<file path="src/rtl/ifu_prefetch.sv">
// Instruction fetch unit with a decoupled prefetch FIFO. Runs ahead of decode over a req/ack
// instruction-memory handshake; redirects flush the queue and restart fetch at the target.
module ifu_prefetch #(
  parameter logic [31:0] RESET_PC   = 32'h0000_3000,
  parameter logic [31:0] EXC_VECTOR = 32'h0000_4180,
  parameter int unsigned DEPTH      = 4
) (
  input  logic        clk,
  input  logic        reset,
  output logic        imem_req,
  output logic [31:0] imem_addr,
  input  logic        imem_ack,
  input  logic [31:0] imem_rdata,
  output logic        ins_valid,
  output logic [31:0] ins,
  output logic [31:0] ins_pc,
  input  logic        ins_ready,
  input  logic [2:0]  redirect_sel,
  input  logic [31:0] redirect_base,
  input  logic [25:0] redirect_imm,
  input  logic [31:0] rs_data,
  input  logic [29:0] epc
);

  localparam int unsigned PtrW = (DEPTH > 1) ? $clog2(DEPTH) : 1;
  localparam logic [PtrW:0] Full = (PtrW + 1)'(DEPTH);

  localparam logic [1:0] StRun   = 2'd0;
  localparam logic [1:0] StWait  = 2'd1;
  localparam logic [1:0] StFlush = 2'd2;

  logic [1:0]      state_q, state_d;
  logic [31:0]     fpc_q, fpc_d;
  logic [31:0]     req_addr_q, req_addr_d;
  logic [PtrW-1:0] rd_ptr_q, rd_ptr_d, wr_ptr_q, wr_ptr_d;
  logic [PtrW:0]   count_q, count_d;
  logic [31:0]     ins_mem_q [DEPTH];
  logic [31:0]     pc_mem_q  [DEPTH];

  logic        redirect, push, pop;
  logic [31:0] pc_plus4, target;

  assign redirect = (redirect_sel >= 3'd1) && (redirect_sel <= 3'd5);

  always_comb begin
    pc_plus4 = redirect_base + 32'd4;
    case (redirect_sel)
      3'd1:    target = pc_plus4 + {{14{redirect_imm[15]}}, redirect_imm[15:0], 2'b00};
      3'd2:    target = {pc_plus4[31:28], redirect_imm, 2'b00};
      3'd3:    target = rs_data & 32'hFFFF_FFFC;
      3'd4:    target = {epc, 2'b00};
      default: target = EXC_VECTOR;
    endcase
  end

  // Request is gated by reset so memory never sees a fetch while reset is held.
  always_comb begin
    imem_req  = 1'b0;
    imem_addr = fpc_q;
    case (state_q)
      StRun:   imem_req = (count_q < Full);
      StWait, StFlush: begin
        imem_req  = 1'b1;
        imem_addr = req_addr_q;
      end
      default: imem_req = 1'b0;
    endcase
    if (reset) imem_req = 1'b0;
  end

  assign ins_valid = (count_q != '0);
  assign ins       = ins_mem_q[rd_ptr_q];
  assign ins_pc    = pc_mem_q[rd_ptr_q];

  assign push = imem_req & imem_ack & (state_q != StFlush) & ~redirect;
  assign pop  = ins_valid & ins_ready & ~redirect;

  always_comb begin
    state_d    = state_q;
    fpc_d      = fpc_q;
    req_addr_d = (state_q == StRun) ? fpc_q : req_addr_q;
    rd_ptr_d   = rd_ptr_q;
    wr_ptr_d   = wr_ptr_q;
    count_d    = count_q;
    if (redirect) begin
      fpc_d    = target;
      rd_ptr_d = '0;
      wr_ptr_d = '0;
      count_d  = '0;
      // An unacknowledged request must still be drained before the target is fetched.
      state_d  = (imem_req & ~imem_ack) ? StFlush : StRun;
    end else begin
      if (push) begin
        wr_ptr_d = wr_ptr_q + PtrW'(1);
        fpc_d    = fpc_q + 32'd4;
      end
      if (pop) rd_ptr_d = rd_ptr_q + PtrW'(1);
      count_d = count_q + {{PtrW{1'b0}}, push} - {{PtrW{1'b0}}, pop};
      case (state_q)
        StRun:           if (imem_req && !imem_ack) state_d = StWait;
        StWait, StFlush: if (imem_ack) state_d = StRun;
        default:         state_d = StRun;
      endcase
    end
  end

  always_ff @(posedge clk or posedge reset) begin
    if (reset) begin
      state_q    <= StRun;
      fpc_q      <= RESET_PC;
      req_addr_q <= RESET_PC;
      rd_ptr_q   <= '0;
      wr_ptr_q   <= '0;
      count_q    <= '0;
    end else begin
      state_q    <= state_d;
      fpc_q      <= fpc_d;
      req_addr_q <= req_addr_d;
      rd_ptr_q   <= rd_ptr_d;
      wr_ptr_q   <= wr_ptr_d;
      count_q    <= count_d;
    end
  end

  always_ff @(posedge clk or posedge reset) begin
    if (reset) begin
      for (int i = 0; i < DEPTH; i++) begin
        ins_mem_q[i] <= '0;
        pc_mem_q[i]  <= '0;
      end
    end else if (push) begin
      ins_mem_q[wr_ptr_q] <= imem_rdata;
      pc_mem_q[wr_ptr_q]  <= imem_addr;
    end
  end

endmodule

</file>
<file path="config.mk">
export PLATFORM = asap7
export DESIGN_NAME = ifu_prefetch
export DESIGN_NICKNAME = d
export VERILOG_FILES = /design/src/rtl/ifu_prefetch.sv
export SDC_FILE = /design/constraint.sdc
export NUM_CORES = 1
export LEC_CHECK = 0
export ABC_AREA = 1
export BUFFER_PORTS_ARGS = -buffer_cell BUFx2_ASAP7_75t_R
export CAP_MARGIN = 20
export CORE_ASPECT_RATIO = 2
export CORE_UTILIZATION = 55
export CORNER = BC
export CTS_BUF_LIST = BUFx8_ASAP7_75t_R
export DETAILED_ROUTE_END_ITERATION = 16
export PLACE_DENSITY_LB_ADDON = 0.12
export SLEW_MARGIN = 20
export SYNTH_ARGS = -nofsm -noshare
export SYNTH_HDL_FRONTEND = slang
export SYNTH_SLANG_ARGS = --single-unit
</file>
<file path="constraint.sdc">
# times in ps, capacitances in fF
create_clock -name clk -period 950 [get_ports clk]
set_input_delay 47.5 -clock clk [delete_from_list [all_inputs] [get_ports clk]]
set_output_delay 47.5 -clock clk [all_outputs]
set_load 0.5 [all_outputs]
</file>
==> results of run 1 <==
## registers in the layout (all words and copies together) (netlist names)
name and cells:
fpc_q 32, state_q 2, rd_ptr_q 2, pc_mem_q 128
wr_ptr_q 2, req_addr_q 32, ins_mem_q 128, count_q 3
## metrics by stage
| stage | cell area, um^2 | setup WS (ps) | total power [mW] |
|---|---|---|---|
| 2_1_floorplan | 323.7 | 316.5 | 1.749 |
| 6_report | 348.1 | 432.9 | 2.319 |
| 4_1_cts | 348.1 | 447.0 | 2.327 |
| 3_5_place_dp | 337.0 | 425.8 | 1.937 |
| 5_1_grt | 348.1 | 425.8 | 2.403 |
| 3_3_place_gp | 337.0 | 429.3 | 1.922 |
## per-layer routing
metal / wire, um / GRT usage / vias to the layer above / share of wire
M7: 0 / 0 / - / 0
M6: 0 / 0 / 0 / 0
M5: 188 / 0.02744 / 0 / 0.028
M4: 676 / 0.02963 / 139 / 0.10
M3: 3657 / 0.2766 / 1236 / 0.55
M2: 2145 / 0.2543 / 12090 / 0.32
M1: - / - / 8443 / -
## placed cells by master (no fill, tap or decap), drive strengths merged, types with 5 or more instances in the layout
| cell type | synthesis | layout |
|---|---|---|
| AOI211 | 5 | 5 |
| TIEHI | 1 | 329 |
| AND2 | 29 | 29 |
| AO221 | 7 | 7 |
| XNOR2 | 14 | 14 |
| DFFASRHQN | 329 | 329 |
| AOI21 | 76 | 76 |
| AO32 | 22 | 22 |
| NOR3 | 10 | 10 |
| AND3 | 44 | 44 |
| NAND3 | 31 | 31 |
| NAND2 | 193 | 193 |
| BUF | 184 | 348 |
| AOI22 | 14 | 14 |
| XOR2 | 39 | 39 |
| OR2 | 5 | 5 |
| AO21 | 628 | 628 |
| NOR2 | 419 | 419 |
| OAI21 | 69 | 69 |
| INV | 178 | 192 |
| OA211 | 15 | 15 |
| OA21 | 23 | 23 |
| AOI221 | 7 | 7 |
## critical path, stage by stage, from the launching register on
cell	delay [ps]
DFFASRHQNx1	58
XOR2x2	63
AO21x1	21
AND2x2	18
NAND2x1	8
AO21x1	54
NOR2x1	54
AND3x4	72
BUFx3	69
NOR2x1	20
AO21x1	20
## cells by family (layout without fill, tap and decap cells)
kind of cell             Yosys count  after routing  share of synthesized area
other                              1            329                  0.0001414
buffers and inverters            362            540                    0.07145
AO/OA/AOI/OAI                    871            871                     0.2734
adder cells (fa/ha/maj)            3              3                   0.001744
AND/OR/NAND/NOR                  738            738                     0.2226
flip-flops                       329            329                     0.4031
XOR/XNOR                          53             53                    0.02748
## worst max path at each step
stage	from	endpoint	slack (ps)	cells past startpoint
6_report	state_q[0]	ins_mem_q[104]	433	10
5_1_grt	state_q[0]	ins_mem_q[104]	426	10
4_1_cts	state_q[0]	pc_mem_q[123]	447	10
3_5_place_dp	redirect_sel[1]	pc_mem_q[123]	426	12
3_3_place_gp	redirect_sel[1]	ins_mem_q[105]	429	12
2_1_floorplan	reset	pc_mem_q[32]	316	10
## final cells by class
| class | instances | area (um^2) |
|---|---|---|
| tie | 329 | 14.39 |
| multi-input combinational | 1665 | 163.0 |
| fill | 3052 | 207.9 |
| sequential | 329 | 124.7 |
| tap | 246 | 7.173 |
| timing repair buffer | 304 | 22.47 |
| inverter | 178 | 7.990 |
| clock inverter | 14 | 0.6561 |
| clock buffer | 44 | 7.698 |
## power by group
group / leakage [nW] / internal (mW) / switching, mW
registers: 40.2 / 0.761 / 0.139
clock network: 6.97 / 0.212 / 0.177
logic: 125 / 0.534 / 0.496
total: 173 / 1.51 / 0.811
==> summary.txt, run 1 <==
Run status
  • Status: completed

GRT
  • Vias in the first global route: around 21,000
  • Total track usage: 0.1214
  • Pin count of the biggest net entering global routing: roughly 130
  • First-pass GRT wire length: ~11 mm
  • Grt ovf: 0

Timing
  • Hold Fails Final Rpt: 0
  • Period minus WS final: ~520 ps
  • Fin Setup TNS: 0 ps
  • Peak Freq: just under 2000 MHz
  • Worst Skew: about 4.1 ps
  • Final setup fails: 0
  • Worst-margin pin slew: between 200 and 300 ps
  • Fin. max-slew vios: 0
  • Slew margin rel.: 0.1932
  • Fin crit share: 0.5444
  • RSZ-0062 raised after global routing: no
  • Hold Worst Slack: roughly 9.3 ps

Yosys
  • Most frequent cells after synthesis: AO21x1, NOR2x1, DFFASRHQNx1
  • Register area share after synthesis: 0.4031
  • YS warnings: 1
  • Mean Syn Cell Area: between 0.1 and 0.15 um^2
  • Post-synth top area share: 0.4031
  • Synth Instances: 2,357
  • Synth top area cells: DFFASRHQNx1, AO21x1, NOR2x1
  • Yosys reg bits: approximately 330
  • Mapped cell area: 309.4 um^2
  • Most common cell in the synthesized netlist: AO21x1
  • Main flop type after synthesis: DFFASRHQNx1
  • Cell variety after synth: 42
  • Leading area contributor after synthesis: DFFASRHQNx1
  • Synth async-reset ratio: 1.000

Layout
  • P&R area growth vs syn: 12.51%
  • Share of cells above drive strength 1: 0.1781
  • Final core area utilization: 0.6261
  • Non-Filler Instances: a little over 3,000
  • Nets@finish: about 3,000
  • Diodes inserted: 0

Setup path
  • Critical Path AT: ~570 ps
  • Reg-to-reg startpoint: state_q[0]
  • CP endpoint kind: flip-flop
  • Crit-path max FO: 66
  • RR Endpoint: ins_mem_q[104]
  • Register-to-Register Path Depth: 10
  • WS Path Type: reg2reg
  • Flop-to-flop setup slack: around 430 ps
  • Startpoint types: flip-flop
  • Req. time, crit path: a little over 1000 ps

Clocking
  • CTS H-tree lvls: 2
  • CTS tree: done
  • Clk sink count: ~330
  • CTS buffer count: 34
  • Setup bufs post-CTS: 0
  • CTS Buffer Depth: 3
  • Cts hold-fix bufs: 37
  • Worst skew pair latency: 63 ps
  • CTS root buffer: BUFx8
  • Worst-path clk slew: approximately 13 ps
  • Post-cts resize count: 0

Drt
  • DRC viols: 0
  • Drt pass-1 iters: 4
  • Vias: 21,910
  • Routed Antenna Nets: 0
  • Wirelength per Cell: ~2.1 um
  • Vias per cell: a little over 7
  • Aggregate routed wire length: approximately 6.7 mm
  • DRT iter0 DRCs: 386

Die
  • Die area: 667.1 um^2
  • Initial Utilization: 0.5565
  • Num ports: 257
  • Die Y: about 36 um
  • Core area: about 560 um^2
  • FP Rows: ~120
  • Die W: ~19 um

Placed design
  • IO buf count: between 200 and 300
  • RePlAce Congestion: between 0.5 and 0.6
  • DP Cell Count: ~3,000
  • HPWL after DPL: about 4.7 mm

Worst hold path
  • Class of the worst hold path: in2reg
  • Hold EP: fpc_q[1]
  • Hold Startpoint: redirect_base[1]
  • WHS Path Cells: 3

Job
  • Max-cap check violation count: 0

Power and ir drop
  • Worst vdd ir: roughly 0.0027 V
  • Power Density: roughly 6700 nW/um^2
  • P_leak: 172.6 nW
Power figures use the tool's default switching activity.
==> inputs of run 2 (changes only) <==
Clock period 950 ps to 450 ps, I/O delays scaled along.
==> summary.txt, run 2 (synthesis results as in run 1) <==
Setup path
  • Register-to-Register Path Depth: 12 (+2)
  • Peak per-stage delay on the critical path: 66 ps (-5 ps)
  • CP endpoint kind: flip-flop
  • Reg-to-reg startpoint: state_q[0]
  • RR Endpoint: fpc_q[15]
  • Critical Path AT: 455 ps (-119 ps)
  • Crit-path max FO: 21 (-68%)
  • WS Path Type: reg2reg
  • Cells along the critical path: XOR2x2, AO21x1, AND2x2, NAND2x1, AO21x1, BUFx3, AND2x2, INVx1, OA211x2, BUFx2, AOI22x1, BUFx2
  • Startpoint types: flip-flop
  • Flop-to-flop setup slack: 43 ps (-390 ps)
  • Req. time, crit path: 497 ps (-509 ps)
  • Worst path slowest cell: INVx1

Layout
  • Nets@finish: 3,193 (+6.4%)
  • Diodes inserted: 0 (unchanged)
  • P&R area growth vs syn: 17.15%
  • Most frequent cells in the layout: AO21x1, BUFx2, NOR2x1
  • Largest regs: ins_mem_q x128, pc_mem_q x128
  • Non-Filler Instances: 3,298 (+6.1%)
  • Most common cell after layout, fill and taps aside: AO21x1
  • Share of cells above drive strength 1: 0.2280 (+0.04991)
  • Final core area utilization: 0.6519 (+0.02583)

Clocking
  • CTS root buffer: BUFx8
  • CTS buffer count: 34 (unchanged)
  • Worst-path clk slew: 13 ps (about the same)
  • Worst skew pair latency: 63 ps (about the same)
  • CTS Buffer Depth: 3 (unchanged)
  • CTS tree: done
  • CTS H-tree lvls: 2 (unchanged)
  • Clk sink count: 329 (unchanged)

Power and ir drop
  • Power Density: 13,660 nW/um^2 (+110%)
  • P_leak: 183.5 nW (+6.3%)
  • Worst vdd ir: 0.006026 V (+120%)

Run status
  • Status: completed

Die
  • FP Rows: 123 (unchanged)
  • Initial Utilization: 0.5565 (unchanged)
  • Num ports: 257 (unchanged)
  • Die area: 667.1 um^2 (unchanged)
  • Die W: 18.77 um (unchanged)
  • Core area: 555.9 um^2 (unchanged)
  • Die Y: 35.54 um (unchanged)

Drt
  • DRT iter0 DRCs: 603 (+56%)
  • Vias per cell: 6.961 (-1.2%)
  • Routed Antenna Nets: 0 (unchanged)
  • Vias: 22,960 (+4.8%)
  • DRC viols: 0 (unchanged)
  • Aggregate routed wire length: 6.981 mm (+4.7%)
  • Drt pass-1 iters: 4 (unchanged)
  • Wirelength per Cell: 2.117 um (-1.3%)

Timing
  • Period minus WS final: 407.3 ps (-109.8 ps)
  • Fin. max-slew vios: 0 (unchanged)
  • Worst Skew: 3.737 ps (-0.3436 ps)
  • Slew margin rel.: 0.3064 (+0.1132)
  • Peak Freq: 2455 MHz (+27%)
  • RSZ-0062 raised after global routing: no
  • Hold Fails Final Rpt: 0 (unchanged)
  • Fin Setup TNS: 0 ps (unchanged)
  • Worst-margin pin slew: 221.9 ps (-36.24 ps)
  • Fin crit share: 0.9052 (+0.3608)
  • Final setup fails: 0 (unchanged)

Worst hold path
  • Hold Startpoint: rs_data[6]
  • Class of the worst hold path: in2reg
  • Hold EP: fpc_q[6]
  • WHS Path Cells: 5 (+2)

GRT
  • Grt ovf: 0 (unchanged)
  • First-pass GRT wire length: 11.06 mm (+4.4%)
  • Vias in the first global route: 22,100 (+4.5%)
  • Total track usage: 0.1262 (+0.004807)
  • Pin count of the biggest net entering global routing: 132 (+0.76%)

Placed design
  • RePlAce Congestion: 0.5656 (+1.2%)
  • DP Cell Count: 3,029 (+0.50%)
  • IO buf count: 254 (unchanged)
  • HPWL after DPL: 4.902 mm (+4.2%)

Job
  • Max-cap check violation count: 0 (unchanged)
## run 2: through the flow
stage	power (mW)	worst slack, ps	hold WS [ps]	cell area [um^2]
after floorplan	3.681	30.56	25.42	323.7
after global placement	4.069	82.65	35.54	338.8
after detailed placement	4.101	75.05	35.68	338.8
after CTS	4.964	45.78	0.3310	362.1
after global routing	5.127	31.02	1.682	362.4
final	4.952	42.66	4.317	362.4
## run 2: where the power goes
part	internal (mW)	switching (mW)	total, mW	leakage (nW)
clock network	0.419	0.371	0.790	6.52
registers	1.61	0.293	1.90	40.2
logic	1.19	1.08	2.26	137
total	3.21	1.74	4.95	184
## run 2: metal layers
layer	track usage	up-vias	wire length (um)
M7	0	-	0
M6	0	0	0
M5	0.02355	0	162
M4	0.02838	144	695
M3	0.2964	1269	3914
M2	0.2602	12720	2209
M1	-	8823	-
## run 2: what timing repair did
| action | CTS | global route |
|---|---|---|
| setup buffers | 0 | 0 |
| hold buffers | 212 | 0 |
| gates resized for setup | 0 | 0 |
| hold endpoints to repair | 190 | 0 |
## run 2: worst max-delay path by stage
| stage | end | slack [ps] | start |
|---|---|---|---|
| 3_5_place_dp | fpc_q[16] | 75 | state_q[0] |
| 6_report | fpc_q[15] | 43 | state_q[0] |
| 5_1_grt | fpc_q[15] | 31 | state_q[0] |
| 3_3_place_gp | fpc_q[18] | 83 | state_q[0] |
| 4_1_cts | fpc_q[15] | 46 | state_q[0] |
| 2_1_floorplan | pc_mem_q[32] | 31 | reset |
## run 2: cell type report
cell class / count / area [um^2]
Sequential cell: 329 / 124.7
Multi-Input combinational cell: 1665 / 163.0
Fill cell: 3134 / 193.5
Tie cell: 329 / 14.39
Inverter: 178 / 7.990
Tap cell: 246 / 7.173
Clock buffer: 41 / 7.173
Clock inverter: 15 / 0.6853
Timing Repair Buffer: 495 / 37.32
## run 2: worst max-delay path, delay by kind of cell (launching register included)
kind / cells / cell delay (ps)
buffers and inverters: 4 / 127
AOI/OAI and AO/OA: 4 / 93
and+or+nand+nor: 3 / 77
DFF: 1 / 57
xor gates and xnor gates: 1 / 27
==> inputs of run 3 (changes only) <==
Settings changed: MAX_ROUTING_LAYER set to M5, PLACE_DENSITY set to 0.88, PLACE_DENSITY_LB_ADDON 0.12 to not set.
==> summary.txt, run 3 (synthesis results as in run 1) <==
Die
  • Core area: 555.9 um^2 (unchanged)
  • Die area: 667.1 um^2 (unchanged)
  • Die W: 18.77 um (unchanged)
  • Die Y: 35.54 um (unchanged)
  • FP Rows: 123 (unchanged)
  • Num ports: 257 (unchanged)
  • Initial Utilization: 0.5565 (unchanged)

Placed design
  • Pre-CTS setup slack: 87.28 ps (+12.23 ps)
  • HPWL after DPL: 4.935 mm (+0.68%)
  • RePlAce Congestion: 0.6254 (+11%)
  • DP Cell Count: 3,028 (-0.033%)
  • IO buf count: 254 (unchanged)

Clocking
  • CTS tree: done
  • Clk sink count: 329 (unchanged)
  • CTS Buffer Depth: 3 (unchanged)
  • CTS H-tree lvls: 1 (-1)
  • CTS root buffer: BUFx8
  • CTS buffer count: 31 (-8.8%)
  • Worst-path clk slew: 14 ps (about the same)
  • Worst skew pair latency: 67 ps (+4 ps)

Timing
  • Final setup fails: 0 (unchanged)
  • RSZ-0062 raised after global routing: no
  • Worst Skew: 5.208 ps (+1.471 ps)
  • Fin Setup TNS: 0 ps (unchanged)
  • Period minus WS final: 398.3 ps (-9.026 ps)
  • Worst Slack Setup Final: 51.69 ps (+9.026 ps)
  • Peak Freq: 2511 MHz (+2.3%)
  • Slew margin rel.: 0.1919 (-0.1146)
  • Hold Fails Final Rpt: 0 (unchanged)
  • Fin crit share: 0.8851 (-0.02006)
  • Fin. max-slew vios: 0 (unchanged)
  • Worst-margin pin slew: 258.6 ps (+36.66 ps)

Layout
  • Non-Filler Instances: 3,316 (+0.55%)
  • Final core area utilization: 0.6542 (+0.002308)
  • Diodes inserted: 0 (unchanged)
  • Largest regs: ins_mem_q x128, pc_mem_q x128
  • Most frequent cells in the layout: AO21x1, BUFx2, NOR2x1
  • Nets@finish: 3,208 (+0.47%)
  • Share of cells above drive strength 1: 0.2339 (+0.005829)
  • Most common cell after layout, fill and taps aside: AO21x1
  • P&R area growth vs syn: 17.57%

GRT
  • Pin count of the biggest net entering global routing: 130 (-1.5%)
  • Total track usage: 0.1665 (+0.04024)
  • First-pass GRT wire length: 11.24 mm (+1.6%)
  • Vias in the first global route: 22,690 (+2.7%)
  • Grt ovf: 0 (unchanged)

Drt
  • Drt pass-1 iters: 4 (unchanged)
  • Highest metal used: M5
  • M4 routed WL: 843 um (+21%)
  • Routed Antenna Nets: 0 (unchanged)
  • Aggregate routed wire length: 7.066 mm (+1.2%)
  • DRC viols: 0 (unchanged)
  • Vias per cell: 7.084 (+1.8%)
  • Vias: 23,490 (+2.3%)
  • Wirelength per Cell: 2.131 um (+0.67%)
  • DR WL M3: 3.933 mm (+0.49%)
  • DRT iter0 DRCs: 680 (+13%)
  • M2 WL: 2.061 mm (-6.7%)

Setup path
  • WS Path Type: reg2reg
  • Startpoint types: flip-flop
  • Top delay family on crit path: buffers and inverters
  • Critical Path AT: 450 ps (-5 ps)
  • Cells along the critical path: XOR2x2, AO21x1, AND2x2, NAND2x1, AO21x1, BUFx3, AND2x2, INVx1, OA211x2, BUFx2, AOI22x1, BUFx2
  • Req. time, crit path: 502 ps (+4 ps)
  • Worst path slowest cell: INVx1
  • Crit-path max FO: 20 (-4.8%)
  • CP endpoint kind: flip-flop
  • Peak per-stage delay on the critical path: 62 ps (-5 ps)
  • Buf+Inv Stages, Crit Path: 4 (unchanged)

Worst hold path
  • Class of the worst hold path: in2async

Run status
  • Status: completed

Power and ir drop
  • Worst vdd ir: 0.005125 V (-15%)
  • P_leak: 184.5 nW (+0.55%)
  • Total Power: 4.960 mW (+0.17%)
  • Power Density: 13,640 nW/um^2 (-0.19%)

Job
  • Max-cap check violation count: 0 (unchanged)
[run 3: final cells by class]
class                      instances  area, um^2
multi-input combinational       1665       163.0
fill                            2564       192.2
tie                              329       14.39
tap                              246       7.173
sequential                       329       124.7
clock inverter                    18      0.9623
clock buffer                      38       6.648
timing repair buffer             513       38.86
inverter                         178       7.990
[run 3: final timing paths]
| check | startpoint | endpoint | slack (ps) | cells past startpoint |
|---|---|---|---|---|
| max | state_q[0] | fpc_q[15] | 52 | 12 |
| min | reset | pc_mem_q[117] | 4 | 5 |
| max reg2reg | state_q[0] | fpc_q[15] | 52 | 12 |
| min reg2reg | fpc_q[17] | fpc_q[17] | 48 | 1 |
| max in group asynchronous | reset | pc_mem_q[42] | 290 | 7 |
| min in group clk | rs_data[7] | fpc_q[7] | 5 | 5 |
[run 3: worst reg2reg max path: stages, from the launching register on]
cell and delay (ps):
DFFASRHQNx1 58, XOR2x2 28, AO21x1 16, AND2x2 18
NAND2x1 10, AO21x1 16, BUFx3 27, AND2x2 53
INVx1 63, OA211x2 53, BUFx2 15, AOI22x1 10
BUFx2 16
[run 3: power breakdown]
| group | total (mW) | leakage [nW] | internal [mW] | switching, mW |
|---|---|---|---|---|
| clock network | 0.767 | 6.27 | 0.391 | 0.375 |
| logic | 2.28 | 138 | 1.19 | 1.09 |
| registers | 1.91 | 40.2 | 1.61 | 0.303 |
| total | 4.96 | 185 | 3.19 | 1.77 |
[run 3: stage by stage]
step	hold WS, ps	instance area [um^2]
2_1_floorplan	25.42	323.7
6_report	4.064	363.7
3_5_place_dp	34.62	338.9
4_1_cts	0.8669	363.4
5_1_grt	0.5110	363.7
3_3_place_gp	34.15	338.9
[run 3: what timing repair did]
action,in CTS,in global routing
hold endpoints to repair,192,0
hold buffers,231,0
setup buffers,0,0
resized for setup,0,0
[run 3: layer usage]
layer  global-route usage  vias up
M1                      -     8856
M2                 0.2617    12710
M3                 0.2995     1739
M4                0.02338      183
M5                0.03020        0
M6                      -        0
M7                      -        -
